## src/rtl/risc_hazard_fwd_unit.sv

```systemverilog
// Purpose: EX-stage operand forwarding select and load-use stall control over NUM_FWD in-flight slots.
// Latency: forwarding selects and stall are combinational; slot state advances one stage per clock.
// Backpressure: hold freezes all state; stall holds IF/ID and injects a bubble; flush squashes decode.
module risc_hazard_fwd_unit #(
    parameter int REG_AW   = 5,
    parameter int NUM_FWD  = 2,
    parameter int LOAD_LAT = 1,
    parameter int CNT_W    = 16,
    parameter int SEL_W    = $clog2(NUM_FWD + 1)
) (
    input  logic              clk,
    input  logic              reset,
    input  logic              id_valid,
    input  logic [REG_AW-1:0] id_rs,
    input  logic [REG_AW-1:0] id_rt,
    input  logic              id_use_rs,
    input  logic              id_use_rt,
    input  logic              id_wr_en,
    input  logic [REG_AW-1:0] id_wr_reg,
    input  logic              id_is_load,
    input  logic              hold,
    input  logic              flush,
    output logic              stall,
    output logic [SEL_W-1:0]  fwa,
    output logic [SEL_W-1:0]  fwb,
    output logic [REG_AW-1:0] ex_rs,
    output logic [REG_AW-1:0] ex_rt,
    output logic [CNT_W-1:0]  stall_cnt
);

    // Slot 0 is the EX instruction; slot k is k stages past EX.
    logic [NUM_FWD:0]  s_vld;
    logic [NUM_FWD:0]  s_wr;
    logic [NUM_FWD:0]  s_ld;
    logic [REG_AW-1:0] s_reg [0:NUM_FWD];

    // Source operand info only needed for the EX instruction.
    logic [REG_AW-1:0] ex_rs_q;
    logic [REG_AW-1:0] ex_rt_q;
    logic              ex_use_rs;
    logic              ex_use_rt;

    logic              stall_c;
    logic              load_slot0;
    logic [SEL_W-1:0]  fwa_c;
    logic [SEL_W-1:0]  fwb_c;

    // Load-use detect: a load still in slots 0..LOAD_LAT-1 cannot reach the consumer in time.
    always_comb begin
        stall_c = 1'b0;
        if (id_valid) begin
            for (int j = 0; j < LOAD_LAT; j++) begin
                if (s_vld[j] && s_wr[j] && s_ld[j]) begin
                    if (id_use_rs && (id_rs != '0) && (s_reg[j] == id_rs)) stall_c = 1'b1;
                    if (id_use_rt && (id_rt != '0) && (s_reg[j] == id_rt)) stall_c = 1'b1;
                end
            end
        end
    end

    // Forwarding select: scan oldest to youngest so the nearest producer overwrites older ones.
    always_comb begin
        fwa_c = '0;
        fwb_c = '0;
        for (int k = NUM_FWD; k >= 1; k--) begin
            if (s_vld[0] && s_vld[k] && s_wr[k] && !(s_ld[k] && (k <= LOAD_LAT))) begin
                if (ex_use_rs && (ex_rs_q != '0) && (s_reg[k] == ex_rs_q)) fwa_c = SEL_W'(k);
                if (ex_use_rt && (ex_rt_q != '0) && (s_reg[k] == ex_rt_q)) fwb_c = SEL_W'(k);
            end
        end
    end

    assign load_slot0 = id_valid && !stall_c && !flush;

    // Slot pipeline: shift every unheld cycle; slot 0 takes the decode instruction or a bubble.
    always_ff @(posedge clk or negedge reset) begin
        if (!reset) begin
            s_vld     <= '0;
            s_wr      <= '0;
            s_ld      <= '0;
            for (int i = 0; i <= NUM_FWD; i++) s_reg[i] <= '0;
            ex_rs_q   <= '0;
            ex_rt_q   <= '0;
            ex_use_rs <= 1'b0;
            ex_use_rt <= 1'b0;
        end else if (!hold) begin
            for (int i = 1; i <= NUM_FWD; i++) begin
                s_vld[i] <= s_vld[i-1];
                s_wr[i]  <= s_wr[i-1];
                s_ld[i]  <= s_ld[i-1];
                s_reg[i] <= s_reg[i-1];
            end
            s_vld[0]  <= load_slot0;
            s_wr[0]   <= load_slot0 && id_wr_en;
            s_ld[0]   <= load_slot0 && id_is_load;
            s_reg[0]  <= load_slot0 ? id_wr_reg : '0;
            ex_rs_q   <= load_slot0 ? id_rs : '0;
            ex_rt_q   <= load_slot0 ? id_rt : '0;
            ex_use_rs <= load_slot0 && id_use_rs;
            ex_use_rt <= load_slot0 && id_use_rt;
        end
    end

    // Stall cycle counter: counts unheld stall cycles and sticks at all-ones.
    always_ff @(posedge clk or negedge reset) begin
        if (!reset) begin
            stall_cnt <= '0;
        end else if (!hold && stall_c && !(&stall_cnt)) begin
            stall_cnt <= stall_cnt + {{(CNT_W-1){1'b0}}, 1'b1};
        end
    end

    assign stall = stall_c;
    assign fwa   = fwa_c;
    assign fwb   = fwb_c;
    assign ex_rs = ex_rs_q;
    assign ex_rt = ex_rt_q;

endmodule

```

## config.mk

```make
export PLATFORM = asap7
export DESIGN_NAME = risc_hazard_fwd_unit
export DESIGN_NICKNAME = d
export VERILOG_FILES = /design/src/rtl/risc_hazard_fwd_unit.sv
export SDC_FILE = /design/constraint.sdc
export NUM_CORES = 1
export LEC_CHECK = 0
export BUFFER_PORTS_ARGS = -buffer_cell BUFx2_ASAP7_75t_R
export CORE_MARGIN = 1
export CORE_UTILIZATION = 50
export CORNER = WC
export DETAILED_ROUTE_END_ITERATION = 7
export GPL_TIMING_DRIVEN = 0
export PLACE_DENSITY = 0.74
export SYNTH_ARGS = -nofsm -noshare
export SYNTH_HDL_FRONTEND = slang
export SYNTH_SLANG_ARGS = --single-unit
export TNS_END_PERCENT = 20
```

## constraint.sdc

```tcl
# times in ps, capacitances in fF
create_clock -name clk -period 1144 [get_ports clk]
set_clock_uncertainty 15 [all_clocks]
set_input_delay 228.8 -clock clk [delete_from_list [all_inputs] [get_ports clk]]
set_output_delay 228.8 -clock clk [all_outputs]
set_load 0.5 [all_outputs]
```

==> impl_metrics.tcl, run 1 <==
set metrics [dict create \
    status "completed" \
    ys_seq_elements 51 \
    pwr-share-seq 0.475 \
    drtAntennaViolNets 0 \
    multiInputGateArea_um2 19.2 \
    p_int_mw 0.0479 \
    gp_congestion 0.549 \
    rr_worst_depth 6 \
    syn_area_per_cell_um2 0.159 \
    worstSetupEndpointType "primary output" \
    worstSetupPathType "primary input to primary output" \
    power.leakage_nw 511 \
    largest_reg_flops 16 \
    grt_pass1_wl_mm 1.28 \
    fill_cells 446 \
    die_h_um 11.1 \
    clkSinkCount 51 \
    switchingPower_mw 0.0218 \
    crit_arrival_ps 529 \
    num_vias 2880 \
    initial_core_util 0.516 \
    dpl_cell_area_um2 50.2 \
    maxSlewHeadroom 0.669 \
    nets 398 \
    viasPerCell 6.55 \
    maxCapViolCount 0 \
    clk_pin_slew_ps 66 \
    grt_pass1_vias 2724 \
    drt-initial-drc-count 56 \
    sw_frac_of_total 0.311 \
    max_slew.worst_pin.slew_ps 106 \
    grt_util_m3 0.162 \
    clock_path_buffers 2 \
    boundaryPins 55 \
    grt.total_usage 0.0817 \
    final_core_util 0.630 \
    p_comb_frac 0.226 \
    grt.busiest_layer "M2" \
    whs_ps 69.9 \
    pwr_density_cell_nw_per_um2 1380 \
    tns_ps 0 \
    m4_usage 0.0281 \
    syn2layout_area_growth_pct 22.2 \
    setup_viol 0 \
    postLayoutCellArea_um2 50.9 \
    min_path_type "flip-flop to flip-flop" \
    wl_um 807 \
    seq_area_frac_synth 0.464 \
    seq_area_um2 19.3 \
    grt.overflow.total 0 \
    p_clk_frac 0.299 \
    synth_cell_types 30 \
    clock_latency_ps 87 \
    hold_depth 1 \
    postSynth.asyncResetShare 1.00 \
    crit_path_max_fanout 10 \
    clock.fmax_mhz 1290 \
    syn_area_um2 41.7 \
    cts_tree "done" \
    drcViolationCount 0 \
    post-route-min-period_ps 773 \
    io_buffer_count 53 \
    finalPower_mw 0.0702 \
    vdd_drop_max_v 0.000548 \
    hold_viol 0 \
    drive_gt1_frac 0.406 \
    cts_root_buf "BUFx2" \
    grt_max_degree 22 \
    htreeDepth 2 \
    routedWlPerCell_um 1.83 \
    yosysWarnings 1 \
    dp_hpwl_um 635 \
    cp-start-kind "primary input" \
    required_ps 900 \
    die_width_um 11.1 \
    grt_use_m2 0.184 \
    dr.pass1.iters 4 \
    finalMaxSlewViolations 0 \
    synth_top_flop_cell "DFFASRHQNx1" \
    std_cell_rows 33 \
    design.die.area_um2 124 \
    diodes 0 \
    cts_resized 0 \
    cts_buffers 5 \
    syn_inst 262 \
    core_area_um2 80.8 \
    finalCritPeriodShare 0.676 \
    hold_buffers 0 \
    rsz0062_at_grt "false" \
    cts_setup_buffers 0 \
]
cell usage after synthesis (all sizes together) (2+ instances only):
| cell | n | share of area |
|---|---|---|
| XNOR2 | 22 | 0.088 |
| AO21 | 3 | 0.0063 |
| BUF | 13 | 0.027 |
| DFFASRHQN | 51 | 0.46 |
| AND5 | 4 | 0.020 |
| NAND2 | 17 | 0.036 |
| AND4 | 8 | 0.020 |
| XOR2 | 18 | 0.071 |
| OAI21 | 3 | 0.0084 |
| OR3 | 8 | 0.017 |
| OR4 | 15 | 0.038 |
| NOR2 | 7 | 0.016 |
| AND2 | 2 | 0.0042 |
| OA21 | 16 | 0.039 |
| OR5 | 8 | 0.023 |
| INV | 44 | 0.046 |
| AO22 | 19 | 0.066 |
metrics by stage:
step / worst slack, ps / instances
floorplan: 453 / 312
global placement: 377 / 431
detailed placement: 373 / 433
CTS: 373 / 440
global route: 362 / 440
finish: 371 / 440
worst max-delay path: stages:
cell     delay [ps]
BUFx2            32
OR4x2            67
AO21x1           37
AND5x2           42
NOR2x2           37
BUFx12f          41
INVx1            13
BUFx2            27
power by group through the flow:
stage / combinational, mW / clock [mW] / sequential [mW]
after floorplan: 0.0117 / 0 / 0.0337
after global placement: 0.0152 / 0 / 0.0343
after detailed placement: 0.0158 / 0 / 0.0343
after CTS: 0.0158 / 0.0212 / 0.0333
after global routing: 0.0166 / 0.0226 / 0.0336
final: 0.0159 / 0.0210 / 0.0333
layout by cell type, fill, tap and decap left out, drive strengths merged, types with 8 or more instances in the layout:
cell / instances
OA21: 16
DFFASRHQN: 51
INV: 44
AND4: 8
OR4: 15
XOR2: 18
OR3: 8
TIEHI: 51
AO22: 19
BUF: 75
NAND2: 17
XNOR2: 22
OR5: 8
cell type report:
type / instances / share of cell area
Sequential cell: 51 / 0.380
Tap cell: 66 / 0.0378
Multi-Input combinational cell: 153 / 0.378
Timing Repair Buffer: 55 / 0.0862
Tie cell: 51 / 0.0438
Inverter: 44 / 0.0378
Buffer: 13 / 0.0223
Clock buffer: 7 / 0.0146
cell families (layout without fill, tap and decap cells):
family                    Yosys count  count (layout)  synth area share
other                               1              51           0.00105
and+or+nand+nor                    72              72             0.183
buffers and inverters              57             119            0.0735
xor gates and xnor gates           40              40             0.159
AOI/OAI and AO/OA                  41              41             0.120
DFF                                51              51             0.464
path summary, 6_finish.rpt:
path | to | slack (ps) | start
min in group asynchronous | stall_cnt[1] | 123 | reset
max in group asynchronous | s_reg[7] | 891 | reset
worst max-delay path | stall | 371 | id_rs[2]
worst min register to register | stall_cnt[15] | 70 | stall_cnt[15]
worst min-delay path | stall_cnt[15] | 70 | stall_cnt[15]
worst max register to register | stall_cnt[10] | 647 | stall_cnt[3]
routing by layer:
| metal | share of wire | wire length (um) |
|---|---|---|
| M2 | 0.37 | 299 |
| M4 | 0.092 | 74 |
| M5 | 0.043 | 35 |
| M7 | 0 | 0 |
| M3 | 0.49 | 397 |
| M6 | 0 | 0 |
Note: power is estimated with default switching activity, not from simulation.
==> run 2: changes to the inputs <==
--- a/config.mk
+++ b/config.mk
@@ -11,7 +11,7 @@
 export CORNER = WC
 export DETAILED_ROUTE_END_ITERATION = 7
 export GPL_TIMING_DRIVEN = 0
-export PLACE_DENSITY = 0.74
+export PLACE_DENSITY = 0.76
 export SYNTH_ARGS = -nofsm -noshare
 export SYNTH_HDL_FRONTEND = slang
 export SYNTH_SLANG_ARGS = --single-unit
==> constraint.sdc (replaced) <==
# times in ps, capacitances in fF
create_clock -name clk -period 650 [get_ports clk]
set_clock_uncertainty 15 [all_clocks]
set_input_delay 130 -clock clk [delete_from_list [all_inputs] [get_ports clk]]
set_output_delay 130 -clock clk [all_outputs]
set_load 0.5 [all_outputs]
==> impl_metrics.tcl, run 2 (synthesized netlist as in run 1, its figures left out) <==
set metrics [dict create \
    status "completed" \
    crit_start "ex_rs[0]" \
    setup_viol 0 \
    maxSlewHeadroom 0.598 \
    required_ps 505 \
    largest_reg_flops 16 \
    cts_buffers 5 \
    initial_core_util 0.516 \
    clock_path_buffers 2 \
    drtAntennaViolNets 0 \
    grt.total_usage 0.0828 \
    finalPower_mw 0.124 \
    grt_pass1_wl_mm 1.30 \
    routedWlPerCell_um 1.83 \
    fill_cells 432 \
    gp_congestion 0.545 \
    layout_commonest_cell "BUFx2" \
    htreeDepth 2 \
    drive_gt1_frac 0.419 \
    wl_um 821 \
    cts_tree "done" \
    diodes 0 \
    cts_root_buf "BUFx2" \
    crit_path_max_fanout 4 \
    drt-initial-drc-count 61 \
    grt_pass1_vias 2753 \
    viasPerCell 6.45 \
    num_vias 2891 \
    nets 405 \
    grt_max_degree 21 \
    io_buffer_count 53 \
    routed-wl-m4_um 87 \
    crit_arrival_ps 492 \
    hold_viol 0 \
    finalMaxSlewViolations 0 \
    power.leakage_nw 518 \
    cts_setup_buffers 0 \
    maxCapViolCount 0 \
    worstSetupPathType "flip-flop to primary output" \
    dr.pass1.iters 4 \
    worstSetupEndpointType "primary output" \
    min_path_type "primary input to async pin" \
    vdd_drop_max_v 0.000850 \
    r2r-start "stall_cnt[3]" \
    path_delay_family "simple AND/OR/NAND/NOR gates" \
    critPathBufInv 1 \
    clock.fmax_mhz 1570 \
    std_cell_rows 33 \
    hold_buffers 0 \
    clkSinkCount 51 \
    pwr_density_cell_nw_per_um2 2400 \
    seq_area_um2 19.3 \
    clk_pin_slew_ps 69 \
    finalCritPeriodShare 0.980 \
    dp_hpwl_um 655 \
    clock_latency_ps 86 \
    cpMaxStageDelayCell "DFFASRHQNx1" \
    multiInputGateArea_um2 19.2 \
    max_slew.worst_pin.slew_ps 129 \
    wl_m2_um 286 \
    design.die.area_um2 124 \
    crit_chain "XOR2x2, OR5x1, OR4x1, OR3x1, NOR2x1, BUFx2" \
    cp-start-kind "flip-flop" \
    syn2layout_area_growth_pct 23.4 \
    cts_resized 0 \
    final_cell_mix "BUFx2 (78), DFFASRHQNx1 (51), TIEHIx1 (51)" \
    tns_ps 0 \
    max_stage_delay_ps 126 \
    core_area_um2 80.8 \
    wl_m3_um 407 \
    grt.overflow.total 0 \
    post-route-min-period_ps 637 \
    die_h_um 11.1 \
    die_width_um 11.1 \
    rsz0062_at_grt "true" \
    drcViolationCount 0 \
    boundaryPins 55 \
]
[run 2: worst register-to-register path, stage delays in order (launching register included)]
cell and delay, ps:
DFFASRHQNx1 130, OR4x1 79, OR3x2 74, NOR2x1 31, BUFx2 55, OR5x2 51
XNOR2x1 31
[run 2: final cells by class]
| cell class | instances | area share |
|---|---|---|
| clock buffer | 8 | 0.0153 |
| buffer | 13 | 0.0221 |
| inverter | 44 | 0.0374 |
| tap | 66 | 0.0374 |
| timing repair buffer | 62 | 0.0941 |
| multi-input combinational | 153 | 0.374 |
| tie | 51 | 0.0434 |
| sequential | 51 | 0.376 |
[run 2: metal layers]
metal,up-vias,part of all wire,track usage
M6,0,0,0
M4,42,0.11,0.0235
M1,1045,-,-
M3,205,0.50,0.167
M5,2,0.048,0.0285
M7,-,0,0
M2,1597,0.35,0.186
[run 2: path summary, 6_finish.rpt]
path | cells past startpoint | slack (ps) | to
setup / recovery | 6 | 13 | fwa[1]
hold / removal | 1 | 31 | stall_cnt[1]
setup reg to reg | 6 | 154 | stall_cnt[10]
hold reg to reg | 1 | 72 | stall_cnt[15]
max in group asynchronous | 2 | 473 | s_vld[0]
min in group clk | 2 | 46 | ex_use_rt
[run 2: per-stage QoR]
stage / util / hold WS (ps) / cells / worst slack, ps / cell area (um^2)
2_1_floorplan: - / 67.0 / 312 / 156 / 43.9
3_3_place_gp: 0.614 / 71.6 / 431 / 79.6 / 49.7
3_5_place_dp: 0.620 / 74.1 / 433 / 79.7 / 50.1
4_1_cts: 0.630 / 28.2 / 441 / 5.52 / 50.9
5_1_grt: 0.636 / 27.3 / 448 / -5.09 / 51.4
6_report: 0.636 / 30.7 / 448 / 13.2 / 51.4
[run 2: power breakdown]
| part | internal, mW | switching (mW) |
|---|---|---|
| logic | 0.0159 | 0.0122 |
| registers | 0.0536 | 0.00483 |
| clock network | 0.0154 | 0.0211 |
| total | 0.0849 | 0.0382 |
==> run 3: changes to the inputs <==
--- a/config.mk
+++ b/config.mk
@@ -5,13 +5,17 @@
 export SDC_FILE = /design/constraint.sdc
 export NUM_CORES = 1
 export LEC_CHECK = 0
+export ABC_AREA = 1
 export BUFFER_PORTS_ARGS = -buffer_cell BUFx2_ASAP7_75t_R
+export CELL_PAD_IN_SITES_DETAIL_PLACEMENT = 0
+export CELL_PAD_IN_SITES_GLOBAL_PLACEMENT = 1
 export CORE_MARGIN = 1
-export CORE_UTILIZATION = 50
+export CORE_UTILIZATION = 43
 export CORNER = WC
 export DETAILED_ROUTE_END_ITERATION = 7
 export GPL_TIMING_DRIVEN = 0
-export PLACE_DENSITY = 0.76
+export HOLD_SLACK_MARGIN = 2.0
+export PLACE_DENSITY_LB_ADDON = 0.1
 export SYNTH_ARGS = -nofsm -noshare
 export SYNTH_HDL_FRONTEND = slang
 export SYNTH_SLANG_ARGS = --single-unit
==> impl_metrics.tcl, run 3 <==
set metrics [dict create \
    min_path_type "primary input to async pin" \
    worstSetupEndpointType "primary output" \
    finalCritPeriodShare 0.889 \
    initial_core_util 0.439 \
    cpMaxStageDelayCell "DFFASRHQNx1" \
    syn2layout_area_growth_pct 19.1 \
    power.leakage_nw 636 \
    r2r_slack_ps 161 \
    layout_commonest_cell "BUFx2" \
    pwr_density_cell_nw_per_um2 2160 \
    cts_tree "done" \
    tns_ps 0 \
    drtAntennaViolNets 0 \
    max_slew.worst_pin.slew_ps 110 \
    cts_setup_buffers 0 \
    design.die.area_um2 168 \
    max_stage_delay_ps 134 \
    grt_pass1_wl_mm 1.56 \
    cp-start-kind "flip-flop" \
    yosysWarnings 1 \
    hold_viol 0 \
    status "completed" \
    multiInputGateArea_um2 28.2 \
    syn_inst 361 \
    syn_area_per_cell_um2 0.143 \
    hold_buffers 0 \
    timing.rr.end "stall_cnt[11]" \
    io_buffer_count 53 \
    die_width_um 13.0 \
    diodes 0 \
    synth_top_area_cell "DFFASRHQNx1" \
    cts_root_buf "BUFx4" \
    finalMaxSlewViolations 0 \
    dp_hpwl_um 787 \
    gp_congestion 0.537 \
    crit_arrival_ps 433 \
    worstSetupPathType "flip-flop to primary output" \
    rr_worst_depth 10 \
    cts_buffers 5 \
    clkSinkCount 51 \
    core_area_um2 118 \
    setup_viol 0 \
    clock.fmax_mhz 1730 \
    fin_ws_ps 72.1 \
    post-route-min-period_ps 578 \
    vdd_drop_max_v 0.00149 \
    crit_path_max_fanout 5 \
    wl_um 964 \
    largest_reg_flops 16 \
    grt.total_usage 0.0736 \
    maxSlewHeadroom 0.655 \
    grt_max_degree 20 \
    r2r-start "stall_cnt[0]" \
    synthTopCellsByArea "DFFASRHQNx1 (37%), XOR2x2 (8.7%), OAI21x1 (8.6%)" \
    cts_resized 0 \
    nets 497 \
    drive_gt1_frac 0.335 \
    clock_latency_ps 84 \
    boundaryPins 55 \
    drt-initial-drc-count 62 \
    synth_cell_types 27 \
    fill_cells 676 \
    die_h_um 13.0 \
    maxCapViolCount 0 \
    required_ps 505 \
    seq_area_frac_synth 0.374 \
    htreeDepth 2 \
    seq_area_um2 19.3 \
    yosysMostFrequentCell "INVx1" \
    endpoint "stall" \
    synth_top_flop_cell "DFFASRHQNx1" \
    grt_pass1_vias 3135 \
    viasPerCell 5.98 \
    syn_area_um2 51.7 \
    ys_seq_elements 51 \
    grt.overflow.total 0 \
    routedWlPerCell_um 1.74 \
    crit_start "s_reg[12]" \
    rsz0062_at_grt "false" \
    postSynth.asyncResetShare 1.00 \
    crit_chain "XOR2x2, NAND2x1, NOR2x1, NAND3x1, AOI21x1, BUFx2" \
    synth_top_area_share 0.374 \
    dr.pass1.iters 2 \
    yosys-top-cells-count "INVx1 (59), DFFASRHQNx1 (51), OAI21x1 (38)" \
    std_cell_rows 40 \
    clock_path_buffers 2 \
    clk_pin_slew_ps 41 \
    num_vias 3314 \
    drcViolationCount 0 \
    final_cell_mix "BUFx2 (61), INVx1 (59), DFFASRHQNx1 (51), TIEHIx1 (51), OAI21x1 (38)" \
    place_ws_ps 123 \
]
[run 3: cell types whose count changed after synthesis, moves of 11 or more]
cell / previous run / this run
AO22x2: 19 / 0
AOI21x1: 0 / 16
INVx1: 44 / 59
NAND2x1: 17 / 29
NAND2x2: 0 / 11
NAND3x1: 0 / 20
NOR2x1: 6 / 28
OA21x2: 16 / 0
OAI21x1: 3 / 38
XOR2x2: 14 / 28
[run 3: final cells by class]
| type | instances | share of cell area |
|---|---|---|
| Tie cell | 51 | 0.0362 |
| Sequential cell | 51 | 0.314 |
| Inverter | 63 | 0.0459 |
| Multi-Input combinational cell | 233 | 0.459 |
| Tap cell | 80 | 0.0379 |
| Buffer | 13 | 0.0204 |
| Timing Repair Buffer | 55 | 0.0715 |
| Clock buffer | 8 | 0.0152 |
[run 3: worst min path at each step]
stage / startpoint / to / slack (ps) / cells after the start
floorplan: stall_cnt[15] / stall_cnt[15] / 64 / 1
global placement: stall_cnt[15] / stall_cnt[15] / 67 / 1
detailed placement: stall_cnt[15] / stall_cnt[15] / 67 / 1
CTS: reset / s_reg[3] / 24 / 1
global route: reset / s_reg[3] / 22 / 1
finish: reset / s_reg[3] / 24 / 1
[run 3: logic make-up after synthesis]
family	count (synthesis)	share of synthesized area
compound gates	60	0.132
simple gates	129	0.278
xor+xnor	44	0.136
flops	51	0.374
other cells	1	0.000846
buf+inv	76	0.0790
[run 3: metal layers]
layer,global-route usage,vias up,wire length [um]
M7,0,-,0
M6,0,0,0
M5,0.0205,0,33
M4,0.0225,37,66
M3,0.134,122,433
M2,0.186,1868,431
M1,-,1287,-
[run 3: power by group]
part,internal (mW),switching (mW)
clock,0.0202,0.0225
combinational,0.0166,0.0170
sequential,0.0518,0.00462
[run 3: per-stage QoR]
| step | total power, mW | instances | utilization | instance area, um^2 | hold WS [ps] |
|---|---|---|---|---|---|
| CTS | 0.135 | 554 | 0.523 | 61.6 | 24.1 |
| finish | 0.133 | 554 | 0.523 | 61.6 | 23.8 |
| detailed placement | 0.0924 | 546 | 0.515 | 60.6 | 67.1 |
| floorplan | 0.0836 | 411 | - | 53.9 | 63.5 |
| global placement | 0.0914 | 544 | 0.510 | 60.1 | 66.8 |
| global route | 0.139 | 554 | 0.523 | 61.6 | 21.9 |
[run 3: critical path, delay by kind of cell, from the launching register on]
kind / cells / cell delay (ps)
compound gates: 1 / 43
xor+xnor: 1 / 72
buf+inv: 1 / 42
flops: 1 / 134
simple gates: 3 / 56
